**src/rtl/lsu_mem_if.sv**
```systemverilog
// Data-memory port between the load/store unit (master) and the memory (slave).
// The port allows one outstanding request: request/ready accepts the address
// phase, and rvalid returns read data.
interface lsu_mem_if #(
  parameter int ADDR_W = 32,
  parameter int DATA_W = 32
);
  logic              dm_req;
  logic [3:0]        dm_we;
  logic [ADDR_W-1:0] dm_addr;
  logic [DATA_W-1:0] dm_wdata;
  logic              dm_ready;
  logic              dm_rvalid;
  logic [DATA_W-1:0] dm_rdata;

  modport master (
    output dm_req, dm_we, dm_addr, dm_wdata,
    input  dm_ready, dm_rvalid, dm_rdata
  );

  modport slave (
    input  dm_req, dm_we, dm_addr, dm_wdata,
    output dm_ready, dm_rvalid, dm_rdata
  );
endinterface

```
**src/rtl/lsu_mem.sv**
```systemverilog
// MEM-stage load/store unit. It decodes the M-stage memory op, issues one
// data-memory access, and holds the pipeline until that access completes.
// Load data is aligned and extended before it is handed to WB.
// DATA_W is fixed at 32.
module lsu_mem #(
  parameter int ADDR_W = 32,
  parameter int DATA_W = 32
) (
  input  logic              clk,
  input  logic              rst_n,
  input  logic              M_valid,
  input  logic [4:0]        M_op,
  input  logic [2:0]        M_f3,
  input  logic [ADDR_W-1:0] M_alu_out,
  input  logic [DATA_W-1:0] M_rs2_data,
  output logic              stall_o,
  output logic              err_o,
  lsu_mem_if.master         dm,
  output logic [DATA_W-1:0] W_ld_data
);

  localparam logic [4:0] OP_LOAD  = 5'b00000;
  localparam logic [4:0] OP_STORE = 5'b01000;

  typedef enum logic [1:0] {IDLE, REQ, WAIT_R, DONE} state_t;

  state_t            state_q;
  logic              dm_req_q;
  logic [3:0]        dm_we_q;
  logic [ADDR_W-1:0] dm_addr_q;
  logic [DATA_W-1:0] dm_wdata_q;
  logic [DATA_W-1:0] ld_data_q;
  logic              err_q;
  logic              is_ld_q;
  logic [2:0]        f3_q;
  logic [1:0]        addr_lo_q;

  logic              is_ld_d;
  logic              is_st_d;
  logic              mem_op_d;
  logic              f3_legal_d;
  logic              misal_d;
  logic              bad_d;
  logic [3:0]        we_d;
  logic [DATA_W-1:0] wdata_d;
  logic [DATA_W-1:0] shifted_d;
  logic [DATA_W-1:0] ld_data_d;

  // Decode the live M-stage op: legality, alignment, strobes and replicated store data.
  always_comb begin
    is_ld_d    = M_valid && (M_op == OP_LOAD);
    is_st_d    = M_valid && (M_op == OP_STORE);
    mem_op_d   = is_ld_d || is_st_d;
    f3_legal_d = 1'b0;
    if (is_ld_d) begin
      f3_legal_d = (M_f3 == 3'b000) || (M_f3 == 3'b001) || (M_f3 == 3'b010) ||
                   (M_f3 == 3'b100) || (M_f3 == 3'b101);
    end else if (is_st_d) begin
      f3_legal_d = (M_f3 == 3'b000) || (M_f3 == 3'b001) || (M_f3 == 3'b010);
    end
    // Access size is encoded in funct3[1:0] for both loads and stores.
    unique case (M_f3[1:0])
      2'b01:   misal_d = M_alu_out[0];
      2'b10:   misal_d = (M_alu_out[1:0] != 2'b00);
      default: misal_d = 1'b0;
    endcase
    bad_d = mem_op_d && (!f3_legal_d || misal_d);

    we_d    = 4'b0000;
    wdata_d = M_rs2_data;
    if (is_st_d) begin
      unique case (M_f3[1:0])
        2'b00: begin
          we_d    = 4'b0001 << M_alu_out[1:0];
          wdata_d = {4{M_rs2_data[7:0]}};
        end
        2'b01: begin
          we_d    = 4'b0011 << {M_alu_out[1], 1'b0};
          wdata_d = {2{M_rs2_data[15:0]}};
        end
        default: begin
          we_d    = 4'b1111;
          wdata_d = M_rs2_data;
        end
      endcase
    end
  end

  // Align the returned word using the latched byte offset, then extend it according to the latched funct3.
  always_comb begin
    shifted_d = dm.dm_rdata >> {addr_lo_q, 3'b000};
    unique case (f3_q)
      3'b000:  ld_data_d = {{24{shifted_d[7]}}, shifted_d[7:0]};
      3'b001:  ld_data_d = {{16{shifted_d[15]}}, shifted_d[15:0]};
      3'b100:  ld_data_d = {24'b0, shifted_d[7:0]};
      3'b101:  ld_data_d = {16'b0, shifted_d[15:0]};
      default: ld_data_d = shifted_d;
    endcase
  end

  // Access FSM. All bus and result outputs are registered here.
  always_ff @(posedge clk) begin
    if (!rst_n) begin
      state_q    <= IDLE;
      dm_req_q   <= 1'b0;
      dm_we_q    <= 4'b0000;
      dm_addr_q  <= '0;
      dm_wdata_q <= '0;
      ld_data_q  <= '0;
      err_q      <= 1'b0;
      is_ld_q    <= 1'b0;
      f3_q       <= 3'b000;
      addr_lo_q  <= 2'b00;
    end else begin
      err_q <= 1'b0;
      unique case (state_q)
        IDLE: begin
          if (mem_op_d) begin
            if (bad_d) begin
              // The faulting instruction retires without a memory access.
              err_q <= 1'b1;
            end else begin
              dm_req_q   <= 1'b1;
              dm_we_q    <= we_d;
              dm_addr_q  <= {M_alu_out[ADDR_W-1:2], 2'b00};
              dm_wdata_q <= wdata_d;
              is_ld_q    <= is_ld_d;
              f3_q       <= M_f3;
              addr_lo_q  <= M_alu_out[1:0];
              state_q    <= REQ;
            end
          end
        end
        REQ: begin
          if (dm.dm_ready) begin
            dm_req_q <= 1'b0;
            state_q  <= is_ld_q ? WAIT_R : DONE;
          end
        end
        WAIT_R: begin
          if (dm.dm_rvalid) begin
            ld_data_q <= ld_data_d;
            state_q   <= DONE;
          end
        end
        DONE: state_q <= IDLE;
        default: state_q <= IDLE;
      endcase
    end
  end

  // Stall is combinational so it covers the first cycle of the op. It is released in DONE or for a faulting op.
  always_comb begin
    stall_o = rst_n && mem_op_d && (state_q != DONE) && !((state_q == IDLE) && bad_d);
  end

  assign err_o       = err_q;
  assign W_ld_data   = ld_data_q;
  assign dm.dm_req   = dm_req_q;
  assign dm.dm_we    = dm_we_q;
  assign dm.dm_addr  = dm_addr_q;
  assign dm.dm_wdata = dm_wdata_q;

endmodule
```
**src/flat_wrapper.sv**
```systemverilog
// flat-port wrapper written by rule: the top's interface ports become plain ports
module lsu_mem_flat 
#(
  parameter int ADDR_W = 32,
  parameter int DATA_W = 32
)
  (clk, rst_n, M_valid, M_op, M_f3, M_alu_out, M_rs2_data, stall_o, err_o, W_ld_data, dm_dm_req, dm_dm_we, dm_dm_addr, dm_dm_wdata, dm_dm_ready, dm_dm_rvalid, dm_dm_rdata);
  lsu_mem_if #(.ADDR_W(ADDR_W), .DATA_W(DATA_W)) dm_i ();
  input  logic clk;
  input  logic rst_n;
  input  logic M_valid;
  input  logic [4:0] M_op;
  input  logic [2:0] M_f3;
  input  logic [ADDR_W-1:0] M_alu_out;
  input  logic [DATA_W-1:0] M_rs2_data;
  output logic stall_o;
  output logic err_o;
  output logic [DATA_W-1:0] W_ld_data;
  output wire logic [$bits(dm_i.dm_req)-1:0] dm_dm_req;
  output wire logic [$bits(dm_i.dm_we)-1:0] dm_dm_we;
  output wire logic [$bits(dm_i.dm_addr)-1:0] dm_dm_addr;
  output wire logic [$bits(dm_i.dm_wdata)-1:0] dm_dm_wdata;
  input wire logic [$bits(dm_i.dm_ready)-1:0] dm_dm_ready;
  input wire logic [$bits(dm_i.dm_rvalid)-1:0] dm_dm_rvalid;
  input wire logic [$bits(dm_i.dm_rdata)-1:0] dm_dm_rdata;
  assign dm_dm_req = dm_i.dm_req;
  assign dm_dm_we = dm_i.dm_we;
  assign dm_dm_addr = dm_i.dm_addr;
  assign dm_dm_wdata = dm_i.dm_wdata;
  assign dm_i.dm_ready = dm_dm_ready;
  assign dm_i.dm_rvalid = dm_dm_rvalid;
  assign dm_i.dm_rdata = dm_dm_rdata;
  lsu_mem #(.ADDR_W(ADDR_W), .DATA_W(DATA_W)) u_core (.clk(clk), .rst_n(rst_n), .M_valid(M_valid), .M_op(M_op), .M_f3(M_f3), .M_alu_out(M_alu_out), .M_rs2_data(M_rs2_data), .stall_o(stall_o), .err_o(err_o), .dm(dm_i), .W_ld_data(W_ld_data));
endmodule
```
**config.mk**
```make
export PLATFORM = ihp-sg13g2
export DESIGN_NAME = lsu_mem_flat
export DESIGN_NICKNAME = d
export VERILOG_FILES = /design/src/rtl/lsu_mem_if.sv /design/src/rtl/lsu_mem.sv /design/src/flat_wrapper.sv
export SDC_FILE = /design/constraint.sdc
export NUM_CORES = 1
export LEC_CHECK = 0
export BUFFER_PORTS_ARGS = -buffer_cell sg13g2_buf_2
export CAP_MARGIN = 20
export CORE_ASPECT_RATIO = 0.5
export CORE_UTILIZATION = 40
export CTS_CLUSTER_DIAMETER = 80
export CTS_CLUSTER_SIZE = 8
export DETAILED_ROUTE_END_ITERATION = 10
export HOLD_SLACK_MARGIN = 0.06
export PLACE_DENSITY = 0.63
export REMOVE_ABC_BUFFERS = 1
export SYNTH_ARGS = -nofsm -noshare
export SYNTH_HDL_FRONTEND = slang
export SYNTH_SLANG_ARGS = --single-unit
```
**constraint.sdc**
```tcl
create_clock -name clk -period 1.5 [get_ports clk]
set_input_delay 0.3 -clock clk [delete_from_list [all_inputs] [get_ports clk]]
set_output_delay 0.3 -clock clk [all_outputs]
set_load 0.02 [all_outputs]
```
==> impl.org, run 1 <==
** GRT
- The initial antenna violation count was 0.
- Number of global-route vias before repair :: 5388
- Total overflow reported by the global router :: 0
- Maximum number of pins on one net before global-route repair :: 17
- Global routing consumed, over all layers together, 8.539% of the routing resources.
- The first global-routing pass estimated 37.98 mm of wire.

** Clock network
- TritonCTS built the clock tree.
- Clock-pin slew was measured on the worst setup and hold paths at 30 ps.
- Clock tree synthesis inserted a total of 17 buffers.
- The number of hold buffers added after CTS was 0.
- The clock tree synthesis step divided the H-tree into 4 levels.
- The clock drives 108 sinks.
- Post-CTS repair timing setup buffer count :: 0
- Clock latency reported for the late side of the worst-skew pair :: 300 ps
- The cell sitting at the root of the clock tree is a sg13g2_buf_8.
- Once the clock tree was built, the resizer swapped 0 gates to a different size.
- The clock passes through at most 2 buffers.

** Yosys
- Leading cell types by count after synthesis :: sg13g2_nand2_1, sg13g2_dfrbpq_1, sg13g2_a21oi_1
- Synth Instances :: 621
- Summed over all instances, the cell type with the most area after synthesis is sg13g2_dfrbpq_1.
- Synthesized area per cell :: 16.30 um^2
- Synthesized flop and latch total :: 108
- Share of synthesized area occupied by flip-flops and latches :: 52.26%
- After synthesis, the cell types taking the most area are sg13g2_dfrbpq_1, sg13g2_nand2_1, sg13g2_a21oi_1.
- Fraction of post-synthesis cell area in the top cell type by area :: 52.26%
- After synthesis, the netlist uses 30 different library cells.
- Syn Std Cell Area :: 10120 um^2
- Among all cell types in the netlist, the one instantiated most often is sg13g2_nand2_1.
- Top flip-flop cell by instance count after synthesis :: sg13g2_dfrbpq_1
- Total number of yosys warnings :: 1

** Detailed routing
- Detailed-route vias per instance :: 5.271
- Initial detailed-routing violation count :: 274
- Number of search-and-repair iterations in the first detailed-routing pass :: 4
- Via count :: 5171
- For this run, design rule violations remaining after detail routing come to 0.
- Routed Antenna Nets :: 0
- Aggregate routed wire length :: 25.02 mm
- Dividing the detail-routed wire length by the instance count gives 25.51 um.

** STA
- Hold is met by 166.3 ps.
- Max-slew violation count :: 0
- For the pin with the worst max-slew slack, the measured transition is 361.2 ps.
- Final count of hold timing violations :: 0
- Of the available clock period, the critical path in the final layout requires 92.58%.
- Across all setup checks in the final design, the least slack found is 111.3 ps.
- Clock skew on the completed layout was measured at 4.819 ps.
- Min Clock Period, post-route :: 1389 ps
- Setup repair after global routing left no endpoint under its margin.
- Final number of setup-violating endpoints :: 0
- Maximum clock frequency :: 720.1 MHz
- Pins over their fanout limit :: 1
- Measured against its own limit, the worst slew margin works out to 85.60%.

** Setup path
- Launching element type of the critical path :: input pin
- Type of the setup path with the least slack :: input pin to output port
- Critical path capture point :: stall_o
- Critical Path Sink Type :: output port
- Measured in cells, the most critical reg-to-reg path has a length of 8.
- Worst Path Arrival :: 1090 ps
- Flop2flop setup slack :: 140 ps
- Required time of the critical path :: 1200 ps
- Tracing the worst setup path back leads to its startpoint at M_alu_out[0].
- Launch instance of the worst register-to-register path :: u_core.addr_lo_q[0]
- Worst flop-to-flop path endpoint :: u_core.W_ld_data[3]
- Highest fanout seen on the critical path :: 7

** Worst hold path
- The worst hold path begins at M_alu_out[18].
- Hold Path Class :: input pin to flip-flop

** Floorplan
- The floorplan step defined a core boundary enclosing 24630 um^2.
- The die covers 38350 um^2.
- For this floorplan the total number of well-tap instances is 0.
- The floorplan step set the die width to 260.0 um.
- Initial core utilization :: 41.11%
- Pin placement for this block handled 212 I/O pins.
- Row cnt :: 29
- Height of the die :: 147.5 um

** Cells and area
- Final core utilization :: 55.15%
- The number of antenna diodes in the final layout is 0.
- Number of nets in the layout :: 1088
- Area Growth Syn to Fin :: 34.14%
- Excluding fillers, the count of instances in the completed layout stands at 981.
- In the final layout, the share of cells above drive strength 1 is 25.18%.

** Run status
- The flow ran to the end, but the final reports show violations.
- The final reports fail on max-fanout violations.

** Placed design
- During placement, the flow inserted port buffers numbering 209.
- Once placement completed, the tool counted placed cells totaling 960.
- Routability-driven placement finished with a final weighted congestion of 0.5222.
- Placement Setup Slack :: 49.69 ps
- Detailed-placement wirelength estimate :: 20.46 mm

** Power and ir drop
- Power, Total :: 6735 uW
- Power spread over the standard cell area amounts to 496.0 nW/um^2.
- In this run the static leakage power is 0.7622 uW.
- The worst-case IR drop observed on VDD is 22.92 mV.

** Flow run
- Across the run, the number of max-cap violations was 0.
-- logic make-up after synthesis --
| group | count (synthesis) | share of synthesized area [%] |
|---|---|---|
| flip-flops | 108 | 52.26 |
| buffers and inverters | 71 | 7.312 |
| other | 2 | 0.1434 |
| multiplexers | 29 | 5.233 |
| AND/OR/NAND/NOR | 250 | 20.38 |
| AO/OA/AOI/OAI | 161 | 14.67 |
-- where the power goes --
part / switching (uW) / internal (uW) / total [uW]
Sequential: 7.65 / 3920 / 3930
Clock: 846 / 1600 / 2450
Combinational: 199 / 156 / 355
-- critical path, cell delays in order --
cell and delay (ps):
sg13g2_buf_2 90, sg13g2_a221oi_1 190, sg13g2_buf_1 120, sg13g2_nor2_1 50, sg13g2_a21oi_1 70, sg13g2_and4_1 160
sg13g2_buf_2 110
-- flip-flops by register name, summed over array words and instances (netlist names) --
signal and count:
u_core.W_ld_data 32, u_core.addr_lo_q 2, u_core.dm.dm_addr 30, u_core.dm.dm_req 1
u_core.dm.dm_wdata 32, u_core.dm.dm_we 4, u_core.err_o 1, u_core.f3_q 3
u_core.is_ld_q 1, u_core.state_q 2
-- area by class of cell --
| cell class | count | area [um^2] |
|---|---|---|
| clock buffer | 17 | 749.3 |
| clock inverter | 4 | 21.77 |
| sequential | 108 | 5291 |
| multi-input combinational | 440 | 4079 |
| fill | 1414 | 11040 |
| inverter | 14 | 76.20 |
| timing repair buffer | 288 | 2566 |
| tie | 110 | 798.3 |
-- layout by cell type (no fill, tap or decap) --
master           instances
sg13g2_buf_1            62
sg13g2_tielo             2
sg13g2_a221oi_1          1
sg13g2_nor2_1           23
sg13g2_buf_2           219
sg13g2_o21ai_1          71
sg13g2_and4_1            2
sg13g2_mux2_1           27
sg13g2_inv_1            18
sg13g2_a22oi_1           8
sg13g2_and2_1            4
sg13g2_or2_1             3
sg13g2_nor4_1            2
sg13g2_nand4_1           1
sg13g2_nor2b_1          21
sg13g2_and3_1            3
sg13g2_dfrbpq_1        108
sg13g2_buf_8             4
sg13g2_tiehi           108
sg13g2_nor3_1            2
sg13g2_a21oi_2           1
sg13g2_nand2_1         109
sg13g2_nor3_2            1
sg13g2_a21oi_1          80
sg13g2_mux2_2            2
sg13g2_buf_16           16
sg13g2_nand2b_1          1
sg13g2_nand3_1          78
sg13g2_buf_4             4
-- layer usage --
layer,GRT usage [%],routed length [um]
Metal2,23.77,15040
Metal3,11.88,9581
Metal4,0,383
Metal5,0,20
-- per-stage QoR --
| stage | cell area [um^2] | setup TNS, ps |
|---|---|---|
| after detailed placement | 12810 | 0 |
| final | 13580 | 0 |
| after global placement | 12800 | 0 |
| after global routing | 13580 | 0 |
| after floorplan | 10240 | -5202 |
| after CTS | 13580 | 0 |
-- how the worst min path moves through the flow --
stage | end | slack, ps | cells after the start
after global routing | u_core.dm.dm_addr[30] | 150 | 3
final | u_core.dm.dm_addr[18] | 170 | 3
after detailed placement | u_core.dm.dm_wdata[12] | 280 | 2
after global placement | u_core.dm.dm_wdata[29] | 270 | 2
after floorplan | u_core.f3_q[2] | 300 | 2
after CTS | u_core.dm.dm_addr[21] | 140 | 3
(Power assumes the default switching activity.)
==> inputs of run 2 (changes only) <==
--- a/config.mk
+++ b/config.mk
@@ -9,6 +9,7 @@
 export CAP_MARGIN = 20
 export CORE_ASPECT_RATIO = 0.5
 export CORE_UTILIZATION = 40
+export CTS_BUF_LIST = sg13g2_buf_4 sg13g2_buf_8
 export CTS_CLUSTER_DIAMETER = 80
 export CTS_CLUSTER_SIZE = 8
 export DETAILED_ROUTE_END_ITERATION = 10
==> impl.org, run 2 (same netlist as run 1, synthesis figures left out) <==
** Run status
- Run status :: finished with violations
- The final reports fail on max-fanout violations.

** Setup path
- The critical path required time is 1200 ps (about the same).
- The cell depth of the worst flop-to-flop path came to 8 (unchanged).
- The highest fanout seen on the critical path came to 7 (unchanged).
- In this run the worst setup path begins at M_alu_out[0].
- Critical Path Sink Type :: output port
- The worst setup path is launched from an input pin.
- Worst Path Arrival :: 1090 ps (about the same)
- Launch instance of the worst register-to-register path :: u_core.addr_lo_q[0]
- The worst setup path is of the input pin to output port kind.

** Detailed routing
- The remaining routing DRC violations came to 0 (unchanged).
- The mean routed wirelength per cell came to 25.41 um (-0.39%).
- The number of vias in the routed layout was 5175 (+0.077%).
- Sum of Metal3 wire segment lengths after detailed routing :: 9.555 mm (-0.27%)
- The violation count after the first detailed-route iteration was 225 (-18%).
- Number of search-and-repair iterations in the first detailed-routing pass :: 4 (unchanged)
- Aggregate routed wire length :: 24.92 mm (-0.39%)
- The total Metal4 wirelength after detailed routing was 371 um (-3.1%).
- The Metal2 routed wirelength after detailed routing was 14.98 mm (-0.41%).
- Routed Antenna Nets :: 0 (unchanged)
- The ratio of routed vias to standard cells was 5.275 (about the same).

** Clock network
- Post-CTS repair timing setup buffer count :: 0 (unchanged)
- CTS Root Buffer Type :: sg13g2_buf_8
- The hold buffer count at cts is 0 (unchanged).
- Clock transition at the registers of the reported paths :: 30 ps (about the same)
- TritonCTS clock tree :: done
- The total CTS buffers is 17 (unchanged).
- The worst-case clock buffer depth is 2 (unchanged).
- Post-CTS resize count :: 0 (unchanged)
- The total number of H-tree levels is 4 (unchanged).
- Clock latency reported for the late side of the worst-skew pair :: 230 ps (-70 ps)
- The CTS sink count is 108 (unchanged).

** Floorplan
- The area of the die is 38350 um^2 (unchanged).
- TAP cells :: 0 (unchanged)
- Ports placed on the boundary :: 212 (unchanged)
- Die boundary width :: 260.0 um (unchanged)
- Initial core utilization :: 41.11% (unchanged)
- The die boundary height was 147.5 um (unchanged).
- Row cnt :: 29 (unchanged)
- Area of the placeable core :: 24630 um^2 (unchanged)

** Worst hold path
- Startpoint of the most critical hold path :: M_alu_out[18]
- Worst hold path cell count :: 3 (unchanged)
- Hold Path Class :: input pin to flip-flop

** Cells and area
- The share of layout cells above drive strength 1 is 25.18% (unchanged).
- The count of placed standard cells in the final layout, fillers left out was 981 (unchanged).
- Fill cell count :: 1448 (+2.4%)
- The total non-filler cell area in the finished layout is 13230 um^2 (-2.6%).
- Sequential Area :: 5291 um^2 (unchanged)
- The multi-input combinational cell area was 4079 um^2 (unchanged).
- Commonest cells after routing, fill and taps aside :: sg13g2_buf_2, sg13g2_nand2_1, sg13g2_dfrbpq_1, sg13g2_tiehi, sg13g2_a21oi_1
- The area growth from synthesis to layout is 30.70%.
- Number of nets in the layout :: 1088 (unchanged)
- Final core utilization :: 53.74% (-1.4 points)
- Antenna diode count :: 0 (unchanged)
- Leaving out fill and tap cells, the most frequent cell in the layout is sg13g2_buf_2.

** Placed design
- The cell count after placement was 960 (unchanged).
- Cell area after placement :: 12810 um^2 (unchanged)
- IO Port Bufs :: 209 (unchanged)
- The detailed placer's ending HPWL was 20.46 mm (unchanged).
- The final weighted congestion in routability-driven placement came to 0.5222 (unchanged).

** Flow run
- Max Cap Violations :: 0 (unchanged)

** STA
- The worst setup skew after layout is 6.456 ps (+1.637 ps).
- The tightest slew margin relative to the limit is 86.06% (+0.47 points).
- RSZ-0062 raised after global routing :: false
- Final period utilization :: 92.57% (about the same)
- Final count of hold timing violations :: 0 (unchanged)
- Maximum clock frequency :: 720.2 MHz (about the same)
- The number of setup violations in the final report came to 0 (unchanged).
- Pins over their fanout limit :: 1 (unchanged)
- Measured slew at the worst slew-check pin :: 349.5 ps (-11.72 ps)
- Min Clock Period, post-route :: 1389 ps (-0.1800 ps)
- Max-slew violation count :: 0 (unchanged)

** Power and ir drop
- Leakage :: 0.7717 uW (+1.2%)
- Power Density :: 439.9 nW/um^2 (-11%)
- Maximum resistive drop on vdd :: 16.74 mV (-27%)

** GRT
- Initial antenna violation count :: 0 (unchanged)
- Maximum number of pins on one net before global-route repair :: 17 (unchanged)
- The overall routing resource usage was 8.514% (-0.025 points).
- Wire length of the first global-routing pass :: 37.76 mm (-0.57%)
- The remaining global-route overflow came to 0 (unchanged).
- Number of global-route vias before repair :: 5381 (-0.13%)
run 2: critical path, stage by stage:
cell	delay, ps
sg13g2_buf_2	90
sg13g2_a221oi_1	190
sg13g2_buf_1	120
sg13g2_nor2_1	50
sg13g2_a21oi_1	70
sg13g2_and4_1	160
sg13g2_buf_2	110
run 2: final cells by class:
| type | count | area share (%) |
|---|---|---|
| clock buffers | 17 | 3.030 |
| repair buffers | 288 | 19.39 |
| multi-input cells | 440 | 30.82 |
| inverters | 14 | 0.5759 |
| tie cells | 110 | 6.033 |
| clock inverters | 4 | 0.1645 |
| flip-flops and latches | 108 | 39.98 |
run 2: report_power, final:
part	internal, uW	switching [uW]	total, uW
sequential	3920	7.61	3930
combinational	156	198	354
clock	835	704	1540
total	4910	910	5820
run 2: path summary, 6_finish.rpt:
kind / to / slack (ps)
setup / recovery: stall_o / 110
hold / removal: u_core.dm.dm_addr[18] / 230
setup reg to reg: u_core.W_ld_data[3] / 130
hold reg to reg: u_core.dm.dm_addr[24] / 280
run 2: metal layers:
metal	share of wire (%)	GRT usage, %
Metal4	1.5	0
Metal3	38	11.94
Metal5	0.080	0
Metal2	60	23.57
run 2: per-stage QoR:
step	setup TNS (ps)	total power [uW]	worst slack [ps]	hold WS, ps
after global routing	0	6014	39.70	212.8
final	0	5821	111.5	232.3
after detailed placement	0	4315	49.69	277.0
after CTS	0	5872	112.5	213.9
after floorplan	-5202	4105	-96.82	299.6
after global placement	0	4314	57.60	272.3
==> inputs of run 3 (changes only) <==
--- a/config.mk
+++ b/config.mk
@@ -9,7 +9,7 @@
 export CAP_MARGIN = 20
 export CORE_ASPECT_RATIO = 0.5
 export CORE_UTILIZATION = 40
-export CTS_BUF_LIST = sg13g2_buf_4 sg13g2_buf_8
+export CTS_BUF_LIST = sg13g2_buf_16
 export CTS_CLUSTER_DIAMETER = 80
 export CTS_CLUSTER_SIZE = 8
 export DETAILED_ROUTE_END_ITERATION = 10
==> impl.org, run 3 (same netlist as run 1, synthesis figures left out) <==
** Clock network
- The clock insertion delay at the later pin of the skew report was 220 ps (about the same).
- Post-CTS resize count :: 0 (unchanged)
- Post-CTS repair timing setup buffer count :: 0 (unchanged)
- Hold buffer count at CTS :: 0 (unchanged)
- The CTS sink count came to 108 (unchanged).
- CTS Root Buffer Type :: sg13g2_buf_16
- The total CTS buffers was 17 (unchanged).
- The total number of H-tree levels is 4 (unchanged).
- The clock edge transition at the registers on the reported setup and hold paths came to 30 ps (about the same).
- TritonCTS built the clock tree.
- The worst-case clock buffer depth was 2 (unchanged).

** STA
- The worst setup skew after layout came to 4.705 ps (-1.751 ps).
- Tightest slew margin relative to the limit :: 85.61% (-0.45 points)
- The share of the clock period used by the worst path after layout was 92.43% (-0.14 points).
- Final number of setup-violating endpoints :: 0 (unchanged)
- The total negative slack for setup checks came to 0 ps (unchanged).
- Measured slew at the worst slew-check pin :: 360.8 ps (+11.34 ps)
- Min Clock Period, post-route :: 1386 ps (-2.167 ps)
- The max-fanout violation count was 1 (unchanged).
- Max-slew violation count :: 0 (unchanged)
- RSZ-0062 raised after global routing :: false
- The number of failing hold endpoints at the final stage is 0 (unchanged).
- Maximum clock frequency :: 721.3 MHz (+0.16%)

** Flow run
- The count of max-cap constraint violations was 0 (unchanged).

** Cells and area
- The final-layout fill cell count is 1413 (-2.4%).
- The library cells used most frequently in the layout, excluding fill and tap cells, are sg13g2_buf_2, sg13g2_nand2_1, sg13g2_dfrbpq_1, sg13g2_tiehi, sg13g2_a21oi_1.
- From synthesis to final layout, the design area changed by 34.36%.
- Number of nets in the layout :: 1088 (unchanged)
- Commonest non-fill, non-tap cell in the layout :: sg13g2_buf_2
- The final core utilization is 55.24% (+1.5 points).
- The share of layout cells above drive strength 1 came to 25.18% (unchanged).
- The count of antenna diodes in the layout is 0 (unchanged).

** GRT
- The first-pass GRT wire length was 37.99 mm (+0.59%).
- The initial antenna violation count is 0 (unchanged).
- The fraction of Metal2 tracks used by global routing was 23.77% (+0.20 points).
- After global routing, the most crowded layer is Metal2.
- The Metal4 capacity usage during global routing was 0% (unchanged).
- Number of global-route vias before repair :: 5388 (+0.13%)
- Total overflow reported by the global router :: 0 (unchanged)
- The overall routing resource usage came to 8.546% (+0.033 points).
- The Metal3 usage came to 11.91% (-0.035 points).
- The maximum number of pins on one net before global-route repair was 17 (unchanged).

** Setup path
- The critical path required time is 1200 ps (about the same).
- The startpoint identified for the worst register-to-register timing path is u_core.addr_lo_q[0].
- Critical Path Sink Type :: output port
- Type of the setup path with the least slack :: input pin to output port
- Launching element type of the critical path :: input pin
- The critical path starts at M_alu_out[0].
- The worst endpoint data arrival time came to 1090 ps (about the same).
- Highest fanout seen on the critical path :: 7 (unchanged)

** Run status
- Failing checks :: max-fanout violations
- The flow ran to the end, but the final reports show violations.

** Floorplan
- Initial core utilization :: 41.11% (unchanged)
- The area of the die is 38350 um^2 (unchanged).
- The count of inserted tapcells was 0 (unchanged).
- Row cnt :: 29 (unchanged)
- The number of primary I/O pins is 212 (unchanged).
- Die boundary width :: 260.0 um (unchanged)
- The die boundary height came to 147.5 um (unchanged).
- The area of the core region is 24630 um^2 (unchanged).

** Placed design
- The final weighted congestion in routability-driven placement was 0.5222 (unchanged).
- Detailed-placement wirelength estimate :: 20.46 mm (unchanged)
- IO Port Bufs :: 209 (unchanged)

** Power and ir drop
- Maximum resistive drop on vdd :: 22.80 mV (+36%)
- Power Density :: 498.2 nW/um^2 (+13%)
- Leakage :: 0.7613 uW (-1.3%)

** Worst hold path
- Hold Path Class :: input pin to flip-flop
- In this run the most critical hold path is launched from M_alu_out[18].

** Detailed routing
- Via count :: 5178 (+0.058%)
- The post-route antenna net violation count was 0 (unchanged).
- Routed WL per cell :: 25.53 um (+0.47%)
- # DRC :: 0 (unchanged)
- The violation count after the first detailed-route iteration is 271 (+20%).
- Detailed-route vias per instance :: 5.278 (about the same)
- Aggregate routed wire length :: 25.04 mm (+0.47%)
- Number of search-and-repair iterations in the first detailed-routing pass :: 4 (unchanged)
==> run 3: cell types whose count changed in the layout (fill, tap and decap cells not counted) <==
cell / delta
sg13g2_buf_16: +17
sg13g2_buf_8: -17
==> run 3: area by class of cell <==
class	instances	area (um^2)	area share, %
clock buffer	17	771.1	5.669
tie	110	798.3	5.869
timing repair buffer	288	2566	18.86
sequential	108	5291	38.90
clock inverter	4	21.77	0.1601
multi-input combinational	440	4079	29.99
inverter	14	76.20	0.5602
==> run 3: power breakdown <==
group	switching, uW	internal [uW]	total, uW
Combinational	198	156	354
Clock	844	1640	2490
Sequential	7.64	3930	3930
Total	1050	5730	6780
==> run 3: worst max-delay path, stage by stage <==
cell,delay [ps]
sg13g2_buf_2,90
sg13g2_a221oi_1,190
sg13g2_buf_1,120
sg13g2_nor2_1,50
sg13g2_a21oi_1,70
sg13g2_and4_1,160
sg13g2_buf_2,110
==> run 3: routing by layer <==
layer   wire (um)  share of wire, %
Metal5         20             0.080
Metal2      15030                60
Metal3       9593                38
Metal4        393               1.6
==> run 3: final timing paths <==
check / to / depth (start not counted) / slack [ps]
worst max-delay path: stall_o / 7 / 110
worst min-delay path: u_core.dm.dm_addr[18] / 3 / 250
worst max register to register: u_core.W_ld_data[3] / 8 / 140
worst min register to register: u_core.dm.dm_addr[24] / 2 / 280
==> run 3: per-stage QoR <==
step | cells | setup slack (ps) | total power (uW) | cell area [um^2] | hold WS [ps]
after global routing | 981 | 39.70 | 6975 | 13600 | 228.0
after floorplan | 672 | -96.82 | 4105 | 10240 | 299.6
after detailed placement | 960 | 49.69 | 4315 | 12810 | 277.0
final | 981 | 113.6 | 6777 | 13600 | 247.7
after global placement | 959 | 57.60 | 4314 | 12800 | 272.3
after CTS | 981 | 112.5 | 6835 | 13600 | 221.1
